This design was run with modified .lib files in place of the original ASAP7 PDK's. Gate delays, capacitances and power were changed (see the excerpt below), so these are not the results of the original ASAP7. The PDK's .lef, .gds and wire RC files are unchanged.

## src/rtl/stopwatch_defs.sv

```systemverilog
// rtl/stopwatch_defs.sv - shared moduli, output widths and control encoding for the stopwatch
package stopwatch_defs;

  localparam int MSEC_MAX_DEF = 100;
  localparam int SEC_MAX_DEF  = 60;
  localparam int MIN_MAX_DEF  = 60;
  localparam int HOUR_MAX_DEF = 24;

  localparam int MSEC_W = 7;
  localparam int SEC_W  = 6;
  localparam int MIN_W  = 6;
  localparam int HOUR_W = 5;

  // Mode encoding shared with the control FSM that drives i_run/i_clear.
  typedef enum logic [1:0] {
    SW_STOP  = 2'd0,
    SW_RUN   = 2'd1,
    SW_CLEAR = 2'd2
  } sw_mode_e;

endpackage

```

## src/rtl/time_counter.sv

```systemverilog
// rtl/time_counter.sv - one modulo-MAX digit of the stopwatch cascade with combinational carry out
module time_counter #(
  parameter int MAX = 60,
  parameter int W   = 6
) (
  input  logic         clk,
  input  logic         rst,
  input  logic         i_tick,
  input  logic         i_clear,
  output logic [W-1:0] o_cnt,
  output logic         o_carry
);

  logic [W-1:0] r_cnt;
  logic         w_at_max;

  assign w_at_max = (r_cnt == W'(MAX - 1));
  // Carry is combinational so the next digit advances in the same edge.
  assign o_carry  = i_tick && w_at_max;
  assign o_cnt    = r_cnt;

  // Count register: clear wins, otherwise advance and wrap on carry-in.
  always_ff @(posedge clk or negedge rst) begin
    if (!rst) begin
      r_cnt <= '0;
    end else if (i_clear) begin
      r_cnt <= '0;
    end else if (i_tick) begin
      r_cnt <= w_at_max ? '0 : r_cnt + 1'b1;
    end
  end

endmodule

```

## src/rtl/stopwatch_dp.sv

```systemverilog
// rtl/stopwatch_dp.sv - stopwatch datapath: 1/100 s prescaler and cascaded msec/sec/min/hour counters
module stopwatch_dp
  import stopwatch_defs::*;
#(
  parameter int CLK_FREQ_HZ = 100_000_000,
  parameter int TICK_HZ     = 100,
  parameter int MSEC_MAX    = MSEC_MAX_DEF,
  parameter int SEC_MAX     = SEC_MAX_DEF,
  parameter int MIN_MAX     = MIN_MAX_DEF,
  parameter int HOUR_MAX    = HOUR_MAX_DEF
) (
  input  logic              clk,
  input  logic              rst,
  input  logic              i_run,
  input  logic              i_clear,
  output logic [MSEC_W-1:0] o_msec,
  output logic [SEC_W-1:0]  o_sec,
  output logic [MIN_W-1:0]  o_min,
  output logic [HOUR_W-1:0] o_hour,
  output logic              o_tick
);

  localparam int DIV = CLK_FREQ_HZ / TICK_HZ;
  localparam int PW  = $clog2(DIV);

  logic [PW-1:0] r_presc;
  logic          r_tick;
  logic          w_presc_last;
  logic          w_msec_carry;
  logic          w_sec_carry;
  logic          w_min_carry;
  logic          w_hour_carry_unused;

  assign w_presc_last = (r_presc == PW'(DIV - 1));
  assign o_tick       = r_tick;

  // Prescaler holds its partial count while paused so no fraction is lost on resume.
  always_ff @(posedge clk or negedge rst) begin
    if (!rst) begin
      r_presc <= '0;
      r_tick  <= 1'b0;
    end else if (i_clear) begin
      r_presc <= '0;
      r_tick  <= 1'b0;
    end else if (i_run) begin
      r_presc <= w_presc_last ? '0 : r_presc + 1'b1;
      r_tick  <= w_presc_last;
    end else begin
      r_tick  <= 1'b0;
    end
  end

  // Moduli larger than the fixed output widths cannot be represented.
  always_ff @(posedge clk) begin
    assert (DIV >= 2 && MSEC_MAX <= (1 << MSEC_W) && SEC_MAX <= (1 << SEC_W) &&
            MIN_MAX <= (1 << MIN_W) && HOUR_MAX <= (1 << HOUR_W))
      else $error("stopwatch_dp: bad DIV or modulus exceeds output width");
  end

  time_counter #(.MAX(MSEC_MAX), .W(MSEC_W)) u_msec (
    .clk(clk), .rst(rst), .i_tick(r_tick), .i_clear(i_clear),
    .o_cnt(o_msec), .o_carry(w_msec_carry)
  );

  time_counter #(.MAX(SEC_MAX), .W(SEC_W)) u_sec (
    .clk(clk), .rst(rst), .i_tick(w_msec_carry), .i_clear(i_clear),
    .o_cnt(o_sec), .o_carry(w_sec_carry)
  );

  time_counter #(.MAX(MIN_MAX), .W(MIN_W)) u_min (
    .clk(clk), .rst(rst), .i_tick(w_sec_carry), .i_clear(i_clear),
    .o_cnt(o_min), .o_carry(w_min_carry)
  );

  time_counter #(.MAX(HOUR_MAX), .W(HOUR_W)) u_hour (
    .clk(clk), .rst(rst), .i_tick(w_min_carry), .i_clear(i_clear),
    .o_cnt(o_hour), .o_carry(w_hour_carry_unused)
  );

endmodule

```

## config.mk

```make
export PLATFORM = asap7
export DESIGN_NAME = stopwatch_dp
export DESIGN_NICKNAME = d
export VERILOG_FILES = /design/src/rtl/stopwatch_defs.sv /design/src/rtl/time_counter.sv /design/src/rtl/stopwatch_dp.sv
export SDC_FILE = /design/constraint.sdc
export NUM_CORES = 1
export LEC_CHECK = 0
export ABC_AREA = 1
export ABC_CLOCK_PERIOD_IN_PS = 660
export BUFFER_PORTS_ARGS = -buffer_cell BUFx2_ASAP7_75t_R
export CAP_MARGIN = 10
export CORE_ASPECT_RATIO = 2
export CORE_MARGIN = 1
export CORE_UTILIZATION = 40
export CORNER = WC
export CTS_CLUSTER_SIZE = 20
export DETAILED_ROUTE_END_ITERATION = 7
export HOLD_SLACK_MARGIN = 6.0
export MAX_ROUTING_LAYER = M5
export PLACE_DENSITY = 0.62
export SYNTH_ARGS = -nofsm -noshare
export SYNTH_HDL_FRONTEND = slang
export SYNTH_HIERARCHICAL = 1
export SYNTH_MINIMUM_KEEP_SIZE = 0
export SYNTH_SLANG_ARGS = --single-unit
export TNS_END_PERCENT = 20
export WC_NLDM_LIB_FILES = /design/modified/asap7sc7p5t_AO_RVT_SS_nldm_211120.lib /design/modified/asap7sc7p5t_INVBUF_RVT_SS_nldm_220122.lib /design/modified/asap7sc7p5t_OA_RVT_SS_nldm_211120.lib /design/modified/asap7sc7p5t_SIMPLE_RVT_SS_nldm_211120.lib /design/modified/asap7sc7p5t_SEQ_RVT_SS_nldm_220123.lib
```

## constraint.sdc

```tcl
# times in ps, capacitances in fF
create_clock -name clk -period 660 [get_ports clk]
set_input_delay 132 -clock clk [delete_from_list [all_inputs] [get_ports clk]]
set_output_delay 132 -clock clk [all_outputs]
set_load 2 [all_outputs]
```

## asap7_excerpts/config.mk

```make
# Some lines of asap7/config.mk
# The design's config.mk overrides what is set with ?=.
export DONT_USE_CELLS          = *x1p*_ASAP7* *xp*_ASAP7*
export DONT_USE_CELLS          += SDF* ICG*
export PLACE_DENSITY ?= 0.60
export MIN_ROUTING_LAYER       ?= M2
export MIN_CLK_ROUTING_LAYER   ?= M4
export MAX_ROUTING_LAYER       ?= M7
```

## asap7_excerpts/tech.lef

```lef
# Some lines of asap7/lef/asap7_tech_1x_201209.lef
LAYER M1
  TYPE ROUTING ;
  DIRECTION VERTICAL ;
  PITCH 0.036 ;
  WIDTH 0.018 ;
END M1
LAYER M2
  TYPE ROUTING ;
  DIRECTION HORIZONTAL ;
  WIDTH 0.018 ;
  PITCH 0.045 0.036 ;
END M2
LAYER M3
  TYPE ROUTING ;
  DIRECTION VERTICAL ;
  PITCH 0.036 ;
  WIDTH 0.018 ;
END M3
LAYER M4
  TYPE ROUTING ;
  DIRECTION HORIZONTAL ;
  PITCH 0.048 ;
  WIDTH 0.024 ;
END M4
LAYER M5
  TYPE ROUTING ;
  DIRECTION VERTICAL ;
  PITCH 0.048 ;
  WIDTH 0.024 ;
END M5
LAYER M6
  TYPE ROUTING ;
  DIRECTION HORIZONTAL ;
  PITCH 0.064 ;
  WIDTH 0.032 ;
END M6
LAYER M7
  TYPE ROUTING ;
  DIRECTION VERTICAL ;
  PITCH 0.064 ;
  WIDTH 0.032 ;
  TYPE ROUTING ;
  DIRECTION VERTICAL ;
END M7
# Some lines of asap7/lef/asap7sc7p5t_28_R_1x_220121a.lef
SITE asap7sc7p5t
  CLASS CORE ;
  SIZE 0.054 BY 0.270 ;
END asap7sc7p5t
```

## asap7_excerpts/setRC.tcl

```tcl
# Some lines of asap7/setRC.tcl
# kohm/um and fF/um, for estimates until the routed wires are extracted.
set_layer_rc -layer M2 -resistance 4.62311E-02 -capacitance 1.84542E-01
set_layer_rc -layer M3 -resistance 3.63251E-02 -capacitance 1.53955E-01
set_layer_rc -layer M4 -resistance 2.03083E-02 -capacitance 1.89434E-01
set_layer_rc -layer M5 -resistance 1.93005E-02 -capacitance 1.71593E-01
set_layer_rc -layer M6 -resistance 1.18619E-02 -capacitance 1.76146E-01
set_layer_rc -layer M7 -resistance 1.25311E-02 -capacitance 1.47030E-01
set_wire_rc -signal -resistance 3.23151E-02 -capacitance 1.73323E-01
set_wire_rc -clock -resistance 5.13971E-02 -capacitance 1.44549E-01
```

## asap7_excerpts/modified/cells.lib

```liberty
/* modified .lib (not the original values) */
/* Excerpt of the modified library that the flow read. It holds, for a selection of cell families,
   the type with the most total area after synthesis (run 1). Some cells of the worst setup path
   after synthesis (run 1) are included. Some of that path's arcs have their delay table, with only
   the index points near the path's slews and loads. The other tables are samples, cut to their
   first index points. Units and nominal conditions, the same in each file, are given once.
   Everything else is left out. */
/* /design/modified/asap7sc7p5t_AO_RVT_SS_nldm_211120.lib (modified) */
library (asap7sc7p5t_AO_RVT_SS_nldm_211120) {
  delay_model : table_lookup;
  capacitive_load_unit (1,ff);
  leakage_power_unit : "1pW";
  time_unit : "1ps";
  voltage_unit : "1V";
  nom_voltage : 0.63;
  lu_table_template (delay_template_7x7_x1) {
    variable_1 : input_net_transition;
    variable_2 : total_output_net_capacitance;
  }
  cell (AO21x1_ASAP7_75t_R) {
    area : 0.08748;
    leakage_power () {
      value : 2201.89;
    }
    pin (Y) {
      direction : output;
      function : "(A1 * A2) + (B)";
    }
    pin (A1) {
      direction : input;
      capacitance : 0.576247;
    }
    pin (A2) {
      direction : input;
      capacitance : 0.591642;
    }
    pin (B) {
      direction : input;
      capacitance : 0.592638;
    }
  }
  cell (AOI21x1_ASAP7_75t_R) {
    area : 0.11664;
    pin (Y) {
      direction : output;
      function : "(!A1 * !B) + (!A2 * !B)";
      timing () {
        related_pin : "A1";
        timing_sense : negative_unate;
        timing_type : combinational;
        cell_rise (delay_template_7x7_x1) {
          index_1 ("10, 20, 40");
          index_2 ("0.72, 1.44, 2.88");
          values ( \
            "20.5794, 26.8695, 39.0425", \
            "23.6853, 30.0086, 42.2919", \
            "28.2211, 35.634, 48.5179" \
          );
        }
      }
    }
    pin (A1) {
      direction : input;
      capacitance : 1.15298;
    }
    pin (A2) {
      direction : input;
      capacitance : 0.991594;
    }
    pin (B) {
      direction : input;
      capacitance : 1.19431;
    }
  }
}
/* /design/modified/asap7sc7p5t_INVBUF_RVT_SS_nldm_220122.lib (modified) */
library (asap7sc7p5t_INVBUF_RVT_SS_nldm_211120) {
  lu_table_template (delay_template_7x7_x1) {
    variable_1 : input_net_transition;
    variable_2 : total_output_net_capacitance;
  }
  cell (BUFx4f_ASAP7_75t_R) {
    area : 0.11664;
    leakage_power () {
      value : 4714.76;
    }
    pin (Y) {
      direction : output;
      function : "A";
      timing () {
        related_pin : "A";
        timing_sense : positive_unate;
        timing_type : combinational;
        cell_rise (delay_template_7x7_x1) {
          index_1 ("5, 10, 20");
          index_2 ("2.88, 5.76");
          values ( \
            "20.4442, 25.065", \
            "21.9801, 26.6023", \
            "25.308, 29.9211" \
          );
        }
      }
    }
    pin (A) {
      direction : input;
      capacitance : 0.901181;
    }
  }
  cell (INVx1_ASAP7_75t_R) {
    area : 0.04374;
    leakage_power () {
      value : 784.945;
    }
    pin (Y) {
      direction : output;
      function : "!A";
    }
    pin (A) {
      direction : input;
      capacitance : 0.515102;
    }
  }
  cell (INVx3_ASAP7_75t_R) {
    area : 0.0729;
    pin (Y) {
      direction : output;
      function : "!A";
      timing () {
        related_pin : "A";
        timing_sense : negative_unate;
        timing_type : combinational;
        cell_fall (delay_template_7x7_x1) {
          index_1 ("40, 80");
          index_2 ("2.88, 5.76, 11.52");
          values ( \
            "16.5899, 22.2914, 30.8897", \
            "22.3475, 30.6116, 42.4423" \
          );
        }
      }
    }
    pin (A) {
      direction : input;
      capacitance : 1.46153;
    }
  }
}
/* /design/modified/asap7sc7p5t_OA_RVT_SS_nldm_211120.lib (modified) */
library (asap7sc7p5t_OA_RVT_SS_nldm_211120) {
  lu_table_template (delay_template_7x7_x1) {
    variable_1 : input_net_transition;
    variable_2 : total_output_net_capacitance;
  }
  cell (OAI21x1_ASAP7_75t_R) {
    area : 0.11664;
    leakage_power () {
      value : 2596.53;
    }
    pin (Y) {
      direction : output;
      function : "(!A1 * !A2) + (!B)";
      timing () {
        related_pin : "A1";
        timing_sense : negative_unate;
        timing_type : combinational;
        cell_rise (delay_template_7x7_x1) {
          index_1 ("5, 10");
          index_2 ("0.72, 1.44, 2.88");
          values ( \
            "18.739, 24.5375, 35.9564", \
            "20.4884, 26.2594, 37.7604" \
          );
        }
      }
    }
    pin (A1) {
      direction : input;
      capacitance : 1.15163;
    }
    pin (A2) {
      direction : input;
      capacitance : 0.979291;
    }
    pin (B) {
      direction : input;
      capacitance : 1.30767;
    }
  }
}
/* /design/modified/asap7sc7p5t_SIMPLE_RVT_SS_nldm_211120.lib (modified) */
library (asap7sc7p5t_SIMPLE_RVT_SS_nldm_211120) {
  lu_table_template (delay_template_7x7_x1) {
    variable_1 : input_net_transition;
    variable_2 : total_output_net_capacitance;
  }
  power_lut_template (power_template_7x7_x1) {
    variable_1 : input_transition_time;
    variable_2 : total_output_net_capacitance;
  }
  cell (AND2x4_ASAP7_75t_R) {
    area : 0.1458;
    pin (Y) {
      direction : output;
      function : "(A * B)";
      timing () {
        related_pin : "B";
        timing_sense : positive_unate;
        timing_type : combinational;
        cell_fall (delay_template_7x7_x1) {
          index_1 ("40, 80, 160");
          index_2 ("2.88, 5.76");
          values ( \
            "39.4953, 43.9945", \
            "50.3322, 55.2363", \
            "64.9086, 70.3989" \
          );
        }
      }
    }
    pin (A) {
      direction : input;
      capacitance : 1.19102;
    }
    pin (B) {
      direction : input;
      capacitance : 1.14359;
    }
  }
  cell (AND3x1_ASAP7_75t_R) {
    area : 0.08748;
    leakage_power () {
      value : 1749.05;
    }
    pin (Y) {
      direction : output;
      function : "(A * B * C)";
      internal_power () {
        related_pin : "C";
        rise_power (power_template_7x7_x1) {
          index_1 ("5, 10");
          index_2 ("0.72, 1.44");
          values ( \
            "0.134888, 0.1399", \
            "0.131668, 0.13657" \
          );
        }
      }
    }
    pin (A) {
      direction : input;
      capacitance : 0.685835;
    }
    pin (B) {
      direction : input;
      capacitance : 0.638916;
    }
    pin (C) {
      direction : input;
      capacitance : 0.637929;
    }
  }
  cell (NAND2x2_ASAP7_75t_R) {
    area : 0.1458;
    leakage_power () {
      value : 2590.53;
    }
    pin (Y) {
      direction : output;
      function : "(!A) + (!B)";
      timing () {
        related_pin : "B";
        timing_sense : negative_unate;
        timing_type : combinational;
        cell_rise (delay_template_7x7_x1) {
          index_1 ("10, 20, 40, 80");
          index_2 ("1.44, 2.88");
          values ( \
            "22.9148, 30.8925", \
            "28.5073, 36.2186", \
            "37.4628, 47.6198", \
            "49.958, 63.5977" \
          );
        }
      }
    }
    pin (A) {
      direction : input;
      capacitance : 1.63001;
    }
    pin (B) {
      direction : input;
      capacitance : 1.73896;
    }
  }
  cell (NOR2x1_ASAP7_75t_R) {
    area : 0.08748;
    leakage_power () {
      value : 2515.71;
    }
    pin (Y) {
      direction : output;
      function : "(!A * !B)";
      internal_power () {
        related_pin : "B";
        rise_power (power_template_7x7_x1) {
          index_1 ("5, 10");
          index_2 ("0.72, 1.44");
          values ( \
            "0.222038, 0.22527", \
            "0.216085, 0.219961" \
          );
        }
      }
    }
    pin (A) {
      direction : input;
      capacitance : 1.03423;
    }
    pin (B) {
      direction : input;
      capacitance : 1.05122;
    }
  }
  cell (NOR2x2_ASAP7_75t_R) {
    area : 0.1458;
    pin (Y) {
      direction : output;
      function : "(!A * !B)";
      timing () {
        related_pin : "A";
        timing_sense : negative_unate;
        timing_type : combinational;
        cell_rise (delay_template_7x7_x1) {
          index_1 ("10, 20, 40, 80");
          index_2 ("1.44, 2.88");
          values ( \
            "16.3433, 21.331", \
            "19.2831, 24.3029", \
            "23.2458, 29.1758", \
            "28.0452, 35.5866" \
          );
        }
      }
    }
    pin (A) {
      direction : input;
      capacitance : 1.99114;
    }
    pin (B) {
      direction : input;
      capacitance : 2.11994;
    }
  }
  cell (TIEHIx1_ASAP7_75t_R) {
    area : 0.04374;
    leakage_power () {
      value : 1.09466;
    }
    pin (H) {
      direction : output;
      function : "1";
    }
  }
  cell (XOR2x1_ASAP7_75t_R) {
    area : 0.17496;
    leakage_power () {
      value : 6555.12;
    }
    pin (Y) {
      direction : output;
      function : "(A * !B) + (!A * B)";
      timing () {
        related_pin : "A";
        timing_sense : positive_unate;
        timing_type : combinational;
        when : "!B";
        cell_rise (delay_template_7x7_x1) {
          index_1 ("5, 10");
          index_2 ("0.72, 1.44, 2.88");
          values ( \
            "36.1674, 43.4968, 57.4827", \
            "38.7881, 46.1142, 60.0926" \
          );
        }
      }
    }
    pin (A) {
      direction : input;
      capacitance : 1.37943;
    }
    pin (B) {
      direction : input;
      capacitance : 1.38696;
    }
  }
}
/* /design/modified/asap7sc7p5t_SEQ_RVT_SS_nldm_220123.lib (modified) */
library (asap7sc7p5t_SEQ_RVT_SS_nldm_220123) {
  lu_table_template (delay_template_7x7) {
    variable_1 : input_net_transition;
    variable_2 : total_output_net_capacitance;
  }
  power_lut_template (passive_power_template_7x1) {
    variable_1 : input_transition_time;
  }
  cell (DFFASRHQNx1_ASAP7_75t_R) {
    area : 0.37908;
    leakage_power () {
      value : 7047.73;
    }
    pin (QN) {
      direction : output;
      function : "IQN";
      timing () {
        related_pin : "CLK";
        timing_sense : non_unate;
        timing_type : rising_edge;
        cell_fall (delay_template_7x7) {
          index_1 ("5, 10");
          index_2 ("0.72, 1.44, 2.88");
          values ( \
            "97.2178, 108.535, 125.712", \
            "99.4347, 110.777, 127.957" \
          );
        }
      }
    }
    pin (CLK) {
      direction : input;
      capacitance : 0.399263;
      internal_power () {
        when : "(!D * !RESETN * !SETN * !QN)";
        rise_power (passive_power_template_7x1) {
          index_1 ("5, 10, 20");
          values ( \
            "0.267458, 0.265477, 0.26234" \
          );
        }
      }
    }
    pin (D) {
      direction : input;
      capacitance : 0.485586;
    }
    pin (RESETN) {
      direction : input;
      capacitance : 0.647703;
    }
    pin (SETN) {
      direction : input;
      capacitance : 0.944297;
    }
    ff (IQN,IQNN) {
      clear : "!SETN";
      clocked_on : "CLK";
      next_state : "!D";
      preset : "!RESETN";
    }
  }
}
```

# results with the modified .lib
# Word-level counts from Yosys, hierarchy flattened
# Cells that the tools add are included.
# word_totals
reg_bits	45
latchBits	0
mem_bits_rw	0
romBits	0
input_bits	4
elab_cells	41
memories	0
# classes
add_sub_neg	5
multipliers	0
n_div	0
order_cmp	0
n_eq_ne	5
n_shift	0
muxes	17
bitwise	0
n_reduce_logical	8
# ops
op	count
20-bit two-way mux	3
6-bit two-way mux	6
7-bit two-way mux	3
20-bit by 1-bit adder with 20-bit output (second input constant)	1
20-bit equality test (second input constant)	1
5-bit two-way mux	3
6-bit by 1-bit adder with 6-bit output (second input constant)	2
6-bit equality test (second input constant)	2
2-bit nonzero test	5
7-bit by 1-bit adder with 7-bit output (second input constant)	1
7-bit equality test (second input constant)	1
5-bit by 1-bit adder with 5-bit output (second input constant)	1
5-bit equality test (second input constant)	1
1-bit logical AND	3
1-bit two-way mux	2

# Logic depth before layout (Yosys ltp)
# Gate-level depths: netlist (run 1).
# logic_depth
word_depth	6
depth_mapped	15
ltp_nobuf	15

# Hierarchy
# Netlist (run 1), hierarchy kept.
# by_module_without_submodules
mod	instances	cells_each	area_each_um2	seq_area_each_um2
stopwatch_dp	1	164	21.389	7.961
time_counter at u_min ...	2	48	6.284	2.274
time_counter at u_msec	1	52	6.853	2.654
time_counter at u_hour	1	37	4.972	1.895

# Worst setup path after synthesis (run 1)
# No wires, ideal clock.
# synth_timing
path_kind	flip-flop to flip-flop
start	register u_msec.r_cnt[2], in the netlist u_msec/o_cnt[2]
end	register u_hour.r_cnt[4], in the netlist u_hour/o_cnt[4]
setup_ps	44.5
t_arrival_ps	619.5
t_required_ps	615.5
slack_ps	-4.0
path_stages_with_launch	16
n_path_buf	0
synth_period_minus_slack_ps	664.0
path_cell_list	DFFASRHQNx1 > INVx3 > NOR2x2 > NAND2x2 > NOR2x1 > AND2x4 > NAND2x2 > NOR2x1 > AND2x4 > NAND2x2 > NOR2x1 > NOR2x1 > INVx3 > AOI21x1 > NOR2x1 > NOR2x2
# synth_between
elab_chain_len	5
# synth_rtl
item	line_no	source
from (decl)	time_counter.sv:14	logic [W-1:0] r_cnt;
from (signal assigned)	time_counter.sv:29	r_cnt <= w_at_max ? '0 : r_cnt + 1'b1;
7-bit equality test	time_counter.sv:17	assign w_at_max = (r_cnt == W'(MAX - 1));
1-bit logical AND	time_counter.sv:19	assign o_carry = i_tick && w_at_max;
net w_msec_carry	stopwatch_dp.sv:29	logic w_msec_carry;
1-bit logical AND	time_counter.sv:19	
net w_sec_carry	stopwatch_dp.sv:30	logic w_sec_carry;
1-bit logical AND	time_counter.sv:19	
net w_min_carry	stopwatch_dp.sv:31	logic w_min_carry;
2-bit nonzero test (no source line)	--	
to (signal assigned)	time_counter.sv:29	
to (decl)	time_counter.sv:14	
# The timed path passes the listed nets, and every way through them passes these cells.
# A chain may end at the register's enable or synchronous reset.

# Worst setup path after layout (run 1)
# Ends and elaborated chain as after synthesis.

# Cells and area after synthesis (run 1), for the excerpt's cell types
# synth_cell_usage
lib_cell	count	total_area_um2
DFFASRHQNx1	45	17.059
NOR2x1	45	3.937
AND3x1	43	3.762
INVx1	62	2.712
NOR2x2	15	2.187
OAI21x1	14	1.633
AO21x1	14	1.225
AND2x4	8	1.166
AOI21x1	9	1.050
NAND2x2	7	1.021
BUFx4f	4	0.467
INVx3	3	0.219
TIEHIx1	5	0.219
XOR2x1	1	0.175
other types (18)	74	8.952
total	349	45.781

# Worst setup path after synthesis (run 1), arc by arc
# No wires, ideal clock.
# synth_path_start
path_kind	flip-flop to flip-flop
launch_clock_arrival_ps	0.0
# synth_path_arcs
lib_cell	arc	edge_in_out	input_slew_ps	fanout	output_load_fF	cell_delay_ps	t_out_ps
DFFASRHQNx1	CLK->QN	rise->fall	0.0	2	2.49	118.9	118.9
INVx3	A->Y	fall->rise	67.8	4	5.76	31.7	150.6
NOR2x2	B->Y	rise->fall	38.3	1	1.74	22.7	173.3
NAND2x2	B->Y	fall->rise	35.1	2	2.03	39.2	212.5
NOR2x1	B->Y	rise->fall	52.2	4	3.44	43.1	255.6
AND2x4	B->Y	fall->fall	49.0	1	1.74	40.1	295.7
NAND2x2	B->Y	fall->rise	15.6	2	2.03	29.3	324.9
NOR2x1	B->Y	rise->fall	52.5	4	3.44	43.2	368.1
AND2x4	B->Y	fall->fall	48.1	1	1.74	39.9	408.0
NAND2x2	B->Y	fall->rise	15.6	2	2.03	29.3	437.3
NOR2x1	B->Y	rise->fall	52.5	5	3.42	43.1	480.3
NOR2x1	B->Y	fall->rise	47.9	2	2.05	34.8	515.1
INVx3	A->Y	rise->fall	46.2	4	4.68	21.3	536.4
AOI21x1	A1->Y	fall->rise	22.3	1	1.00	26.8	563.2
NOR2x1	A->Y	rise->fall	53.5	1	1.99	37.3	600.5
NOR2x2	A->Y	fall->rise	38.4	1	0.49	19.1	619.5
# synth_capture
t_arrival_ps	619.5
t_required_ps	615.5
slack_ps	-4.0

# results with the modified .lib
==> results of run 1 <==
[final cells by class]
cell class | instances | area, um^2 | area share
clock buffer | 6 | 0.714 | 0.0134
clock inverter | 2 | 0.146 | 0.00273
inverter | 70 | 3.25 | 0.0608
multi-input combinational | 220 | 24.1 | 0.451
sequential | 45 | 17.1 | 0.319
tap | 110 | 3.21 | 0.0600
tie | 45 | 1.97 | 0.0368
timing repair buffer | 39 | 3.00 | 0.0561
[power groups by stage]
stage | clock network, mW | registers (mW) | logic (mW)
floorplan | 0 | 0.0452 | 0.00712
global placement | 0 | 0.0452 | 0.00959
detailed placement | 0 | 0.0453 | 0.00959
CTS | 0.0513 | 0.0439 | 0.00960
global route | 0.0527 | 0.0439 | 0.0102
finish | 0.0499 | 0.0439 | 0.00959
[registers in the layout (all words and copies together) (netlist names)]
name / count
o_tick: 1
u_hour/o_cnt: 5
u_msec/o_cnt: 7
u_sec/o_cnt: 6
u_min/o_cnt: 6
r_presc: 20
[stage by stage]
stage | setup WS [ps] | hold WS [ps] | std cells | instance area, um^2
finish | 26.5 | 86.4 | 537 | 53.5
global route | 0.926 | 89.4 | 537 | 53.5
CTS | 13.0 | 85.3 | 534 | 53.2
detailed placement | 15.9 | 140 | 526 | 52.4
global placement | 23.2 | 140 | 526 | 52.4
floorplan | 1.47 | 97.8 | 388 | 47.4
[routing by layer]
metal / part of all wire / vias to the layer above / GRT usage
M1: - / 1200 / -
M2: 0.30 / 1633 / 0.108
M3: 0.63 / 85 / 0.160
M4: 0.046 / 22 / 0.0131
M5: 0.026 / 0 / 0.0209
M6: 0 / 0 / -
M7: 0 / - / -
[placed cells by master, fill, tap and decap left out, drive strengths merged]
master / count
NOR2: 60
AND2: 29
BUF: 45
AOI21: 9
INV: 72
AOI211: 2
OA21: 6
DFFASRHQN: 45
XOR2: 1
AO32: 1
NOR3: 15
OA211: 1
AND4: 5
TIEHI: 45
AO21: 14
OAI21: 14
AND3: 48
OAI22: 1
AND5: 2
NAND2: 12
[worst max-delay path by stage]
stage                      end            start  slack [ps]
2_1_floorplan  u_hour/o_cnt[4]  u_msec/o_cnt[2]           1
3_3_place_gp   u_hour/o_cnt[4]  u_msec/o_cnt[0]          23
3_5_place_dp   u_hour/o_cnt[4]  u_msec/o_cnt[0]          16
4_1_cts        u_hour/o_cnt[4]  u_msec/o_cnt[0]          13
5_1_grt        u_hour/o_cnt[4]  u_msec/o_cnt[1]         0.9
6_report       u_hour/o_cnt[4]  u_msec/o_cnt[2]          26
[critical path: cells and delay by family, from the launching register on]
kind	cells	cell delay, ps
flip-flops	1	131
buffers and inverters	2	50
AO/OA/AOI/OAI	1	28
AND/OR/NAND/NOR	12	389
==> impl_metrics.py, run 1 <==
metrics = {
    "power": {
        "p_int_uw": 75.5,
        "ir_drop_uv": 1010,
        "pwr-share-comb": 0.093,
        "cellPowerDensity_nw_per_um2": 1930,
        "power_uw": 103,
        "p_leak_nw": 829,
        "switching_share": 0.262,
        "power_frac_seq": 0.425,
        "power_switching_uw": 27.1,
        "p_clk_frac": 0.482,
    },
    "global_route": {
        "grt_pass1_wl_um": 1340,
        "grt_pass1_vias": 3040,
        "grt.total_usage": 0.0831,
        "grt_max_degree": 46,
        "gr-total-overflow": 0,
    },
    "floorplanning": {
        "initial_core_util": 0.410,
        "rows": 55,
        "dieHeight_um": 17.1,
        "core_um2": 111,
        "pin_count": 29,
        "fp.dieW_um": 9.56,
        "die_area_um2": 163,
    },
    "clocking": {
        "htree_levels": 2,
        "clock_path_buffers": 2,
        "clock-sinks": 45,
        "cts.repair.resized": 0,
        "numCtsBuffers": 5,
        "cts_tree": "done",
        "cts_setup_buffers": 0,
        "ctsHoldBuffers": 0,
        "cts.clk_slew.worst_paths_ps": 34,
        "clock_latency_ps": 72,
        "clockRootBuffer": "BUFx4",
    },
    "sta": {
        "post-route-period-util": 0.960,
        "relSlewSlack": 0.456,
        "fmax_mhz": 1580,
        "drv_slew": 0,
        "fin_worst_skew_ps": 4.67,
        "max_slew.worst_pin.slew_ps": 174,
        "final-hold-violation-count": 0,
        "grt_setup_unrepaired": "false",
        "tns_ps": 0,
        "min_period_ps": 634,
        "setup_viol": 0,
    },
    "hold_path": {
        "hp-class": "in2async",
    },
    "detailed_routing": {
        "drt-total-wl_um": 810,
        "ant_nets": 0,
        "wl_m2_um": 243,
        "firstDrtPassIters": 4,
        "wl_m4_um": 37,
        "drtIter0Drc": 26,
        "drc": 0,
        "via_count": 2940,
        "via_per_inst": 5.47,
        "wire_per_inst_um": 1.51,
        "route.m3.wl_um": 507,
    },
    "final_layout": {
        "drive_above_1_share": 0.286,
        "syn_to_final_growth_pct": 17.1,
        "nNetsFinal": 430,
        "antenna_cells": 0,
        "finish.utilization": 0.480,
        "nFillCells": 613,
    },
    "worst_setup_path": {
        "cp.arrival_ps": 672,
        "path_cells": "INVx3, NOR2x2, NAND2x2, NOR2x1, AND2x4, NAND2x2, NOR2x1, AND2x4, NAND2x2, NOR2x1, NOR2x1, INVx3, AOI21x1, NOR2x1, NOR2x2",
        "crit_required_ps": 699,
        "crit_fanout": 4,
        "r2r_start": "u_msec/o_cnt[2]",
        "cp-end-kind": "register",
        "worst-r2r-cell-count": 15,
        "start_kind": "register",
        "critPathKind": "reg2reg",
        "timing.rr.end": "u_hour/o_cnt[4]",
        "critPathMaxStageDelay_ps": 131,
        "reg2reg_slack_ps": 26,
        "cp_common_cell": "NOR2x1",
        "cp_slowest_cell": "DFFASRHQNx1",
    },
    "run_status": {
        "status": "complete, no violations",
    },
    "logic_synthesis": {
        "syn_avg_cell_area_um2": 0.131,
        "synth_area_um2": 45.7,
        "yosysWarnings": 36,
        "postSynthCellCount": 348,
    },
    "placement": {
        "hpwl_um": 652,
        "gp_congestion": 0.589,
        "portBuffers": 28,
    },
    "flow_run": {
        "drv_cap": 0,
    },
}
No activity file was read; power rests on OpenSTA's default activity.
==> inputs of run 2 (changes only) <==
Settings changed: BUFFER_PORTS_ARGS -buffer_cell BUFx2_ASAP7_75t_R to default, DONT_BUFFER_PORTS from default to 1, PLACE_DENSITY 0.62 to 0.6.
# results with the modified .lib
==> run 2 against run 1 <==
Net effect:
- global-route usage is 0.12 points higher
- clock-buffer cell count did not move
- sequential cell count stayed put
- via count is 3.9% lower
- combinational power shrank 30%
- non-clock buffer count down 29
- critical path type unchanged
- largest cell class unchanged
- largest power group unchanged
==> impl_metrics.py, run 2 (synthesis results as in run 1) <==
metrics = {
    "run_status": {
        "status": "complete, no violations",
    },
    "clocking": {
        "htree_levels": 2,
        "clock-sinks": 45,
        "clockRootBuffer": "BUFx4",
        "clock_latency_ps": 72,
        "cts_tree": "done",
        "numCtsBuffers": 5,
        "clock_path_buffers": 2,
        "cts.clk_slew.worst_paths_ps": 34,
    },
    "sta": {
        "setup_viol": 0,
        "relSlewSlack": 0.593,
        "drv_slew": 0,
        "final-hold-violation-count": 0,
        "fmax_mhz": 1570,
        "min_period_ps": 637,
        "tns_ps": 0,
        "max_slew.worst_pin.slew_ps": 130,
        "post-route-period-util": 0.965,
        "fin_worst_skew_ps": 5.52,
        "grt_setup_unrepaired": "false",
    },
    "worst_setup_path": {
        "crit_fanout": 4,
        "cp.arrival_ps": 675,
        "critPathKind": "reg2reg",
        "crit_required_ps": 699,
        "critPathMaxStageDelay_ps": 135,
        "cp_slowest_cell": "DFFASRHQNx1",
        "path_cells": "INVx3, NOR2x2, NAND2x2, NOR2x1, AND2x4, NAND2x2, NOR2x1, AND2x4, NAND2x2, NOR2x2, NOR2x1, INVx3, AOI21x1, NOR2x1, NOR2x2",
        "cp_common_cell": "NOR2x1",
        "cp-end-kind": "register",
        "start_kind": "register",
    },
    "detailed_routing": {
        "firstDrtPassIters": 3,
        "wire_per_inst_um": 1.61,
        "via_count": 2824,
        "via_per_inst": 5.57,
        "drt-total-wl_um": 814,
        "drtIter0Drc": 58,
        "drc": 0,
        "ant_nets": 0,
    },
    "floorplanning": {
        "pin_count": 29,
        "fp.dieW_um": 9.56,
        "rows": 55,
        "core_um2": 111,
        "dieHeight_um": 17.1,
        "initial_core_util": 0.410,
        "die_area_um2": 163,
    },
    "final_layout": {
        "nNetsFinal": 401,
        "final_cell_mix": "INVx1, DFFASRHQNx1, TIEHIx1, NOR2x1, AND3x1",
        "top_register": "r_presc",
        "antenna_cells": 0,
        "drive_above_1_share": 0.234,
        "largest_register_ffs": 20,
        "nFillCells": 601,
        "multi_input_comb_area_um2": 24.2,
        "final_common_cell": "INVx1",
        "seq_area_um2": 17.1,
        "finish.utilization": 0.461,
        "syn_to_final_growth_pct": 12.5,
    },
    "global_route": {
        "grt.total_usage": 0.0842,
        "grt.busiest_layer": "M3",
        "grtUsagem4": 0.0149,
        "gr-total-overflow": 0,
        "grt_max_degree": 46,
        "m3_usage": 0.166,
        "grt_pass1_vias": 2888,
        "grt_use_m2": 0.101,
        "grt_pass1_wl_um": 1330,
    },
    "hold_path": {
        "hp-class": "in2async",
    },
    "power": {
        "pwr-share-comb": 0.068,
        "power_switching_uw": 24.0,
        "switching_share": 0.242,
        "ir_drop_uv": 1030,
        "p_clk_frac": 0.488,
        "p_leak_nw": 758,
        "cellPowerDensity_nw_per_um2": 1930,
        "p_int_uw": 74.2,
        "power_frac_seq": 0.444,
    },
    "placement": {
        "portBuffers": 0,
        "hpwl_um": 655,
        "gp_congestion": 0.587,
    },
    "flow_run": {
        "drv_cap": 0,
    },
}
run 2: cell types whose count changed in the layout (fill, tap and decap cells not counted):
cell,before,now
NOR2x2,15,16
INVx3,5,4
NOR2x1,45,44
BUFx2,28,0
BUFx3,11,10
run 2: per-layer routing:
metal / up-vias / routed length [um]
M1: 1141 / -
M2: 1594 / 240
M3: 65 / 512
M4: 24 / 32
M5: 0 / 28
M6: 0 / 0
M7: - / 0
run 2: power groups by stage:
stage | Clock (mW) | Sequential [mW] | Combinational [mW]
final | 0.0483 | 0.0440 | 0.00671
after global routing | 0.0506 | 0.0439 | 0.00713
after floorplan | 0 | 0.0452 | 0.00712
after detailed placement | 0 | 0.0453 | 0.00667
after global placement | 0 | 0.0453 | 0.00664
after CTS | 0.0493 | 0.0440 | 0.00668
run 2: final cells by class:
type | instances | area share
Clock buffer | 6 | 0.0139
Clock inverter | 1 | 0.00142
Inverter | 70 | 0.0633
Multi-Input combinational cell | 220 | 0.471
Sequential cell | 45 | 0.332
Tap cell | 110 | 0.0625
Tie cell | 45 | 0.0383
Timing Repair Buffer | 10 | 0.0170
run 2: critical path: cells and delay by family (launching register included):
kind	cells	cell delay, ps
flops	1	135
simple gates	12	392
compound gates	1	29
buf+inv	2	45
run 2: worst paths after layout:
kind | from | end | slack [ps] | cells after the start
worst min register to register | r_presc[18] | r_presc[18] | 142 | 2
min in group clk | i_clear | u_hour/o_cnt[2] | 49 | 1
max in group asynchronous | rst | u_min/o_cnt[5] | 624 | 0
worst max register to register | u_msec/o_cnt[3] | u_hour/o_cnt[4] | 23 | 15
worst min-delay path | rst | u_min/o_cnt[5] | 13 | 0
worst max-delay path | u_msec/o_cnt[3] | u_hour/o_cnt[4] | 23 | 15
run 2: metrics by stage:
step	worst slack, ps	cells	hold WS [ps]	total power [mW]	cell area (um^2)
finish	23.3	507	13.2	0.0990	51.4
global route	0.809	507	9.30	0.102	51.4
CTS	13.2	505	12.9	0.0999	51.1
detailed placement	16.6	498	98.9	0.0519	50.3
global placement	23.4	498	98.9	0.0519	50.3
floorplan	1.47	388	97.8	0.0523	47.4
run 2: what timing repair did:
item | in CTS | in global routing
gates resized for setup | 0 | 1
setup buffers | 0 | 2
hold buffers | 0 | 0
endpoints found under the setup margin | 0 | 1
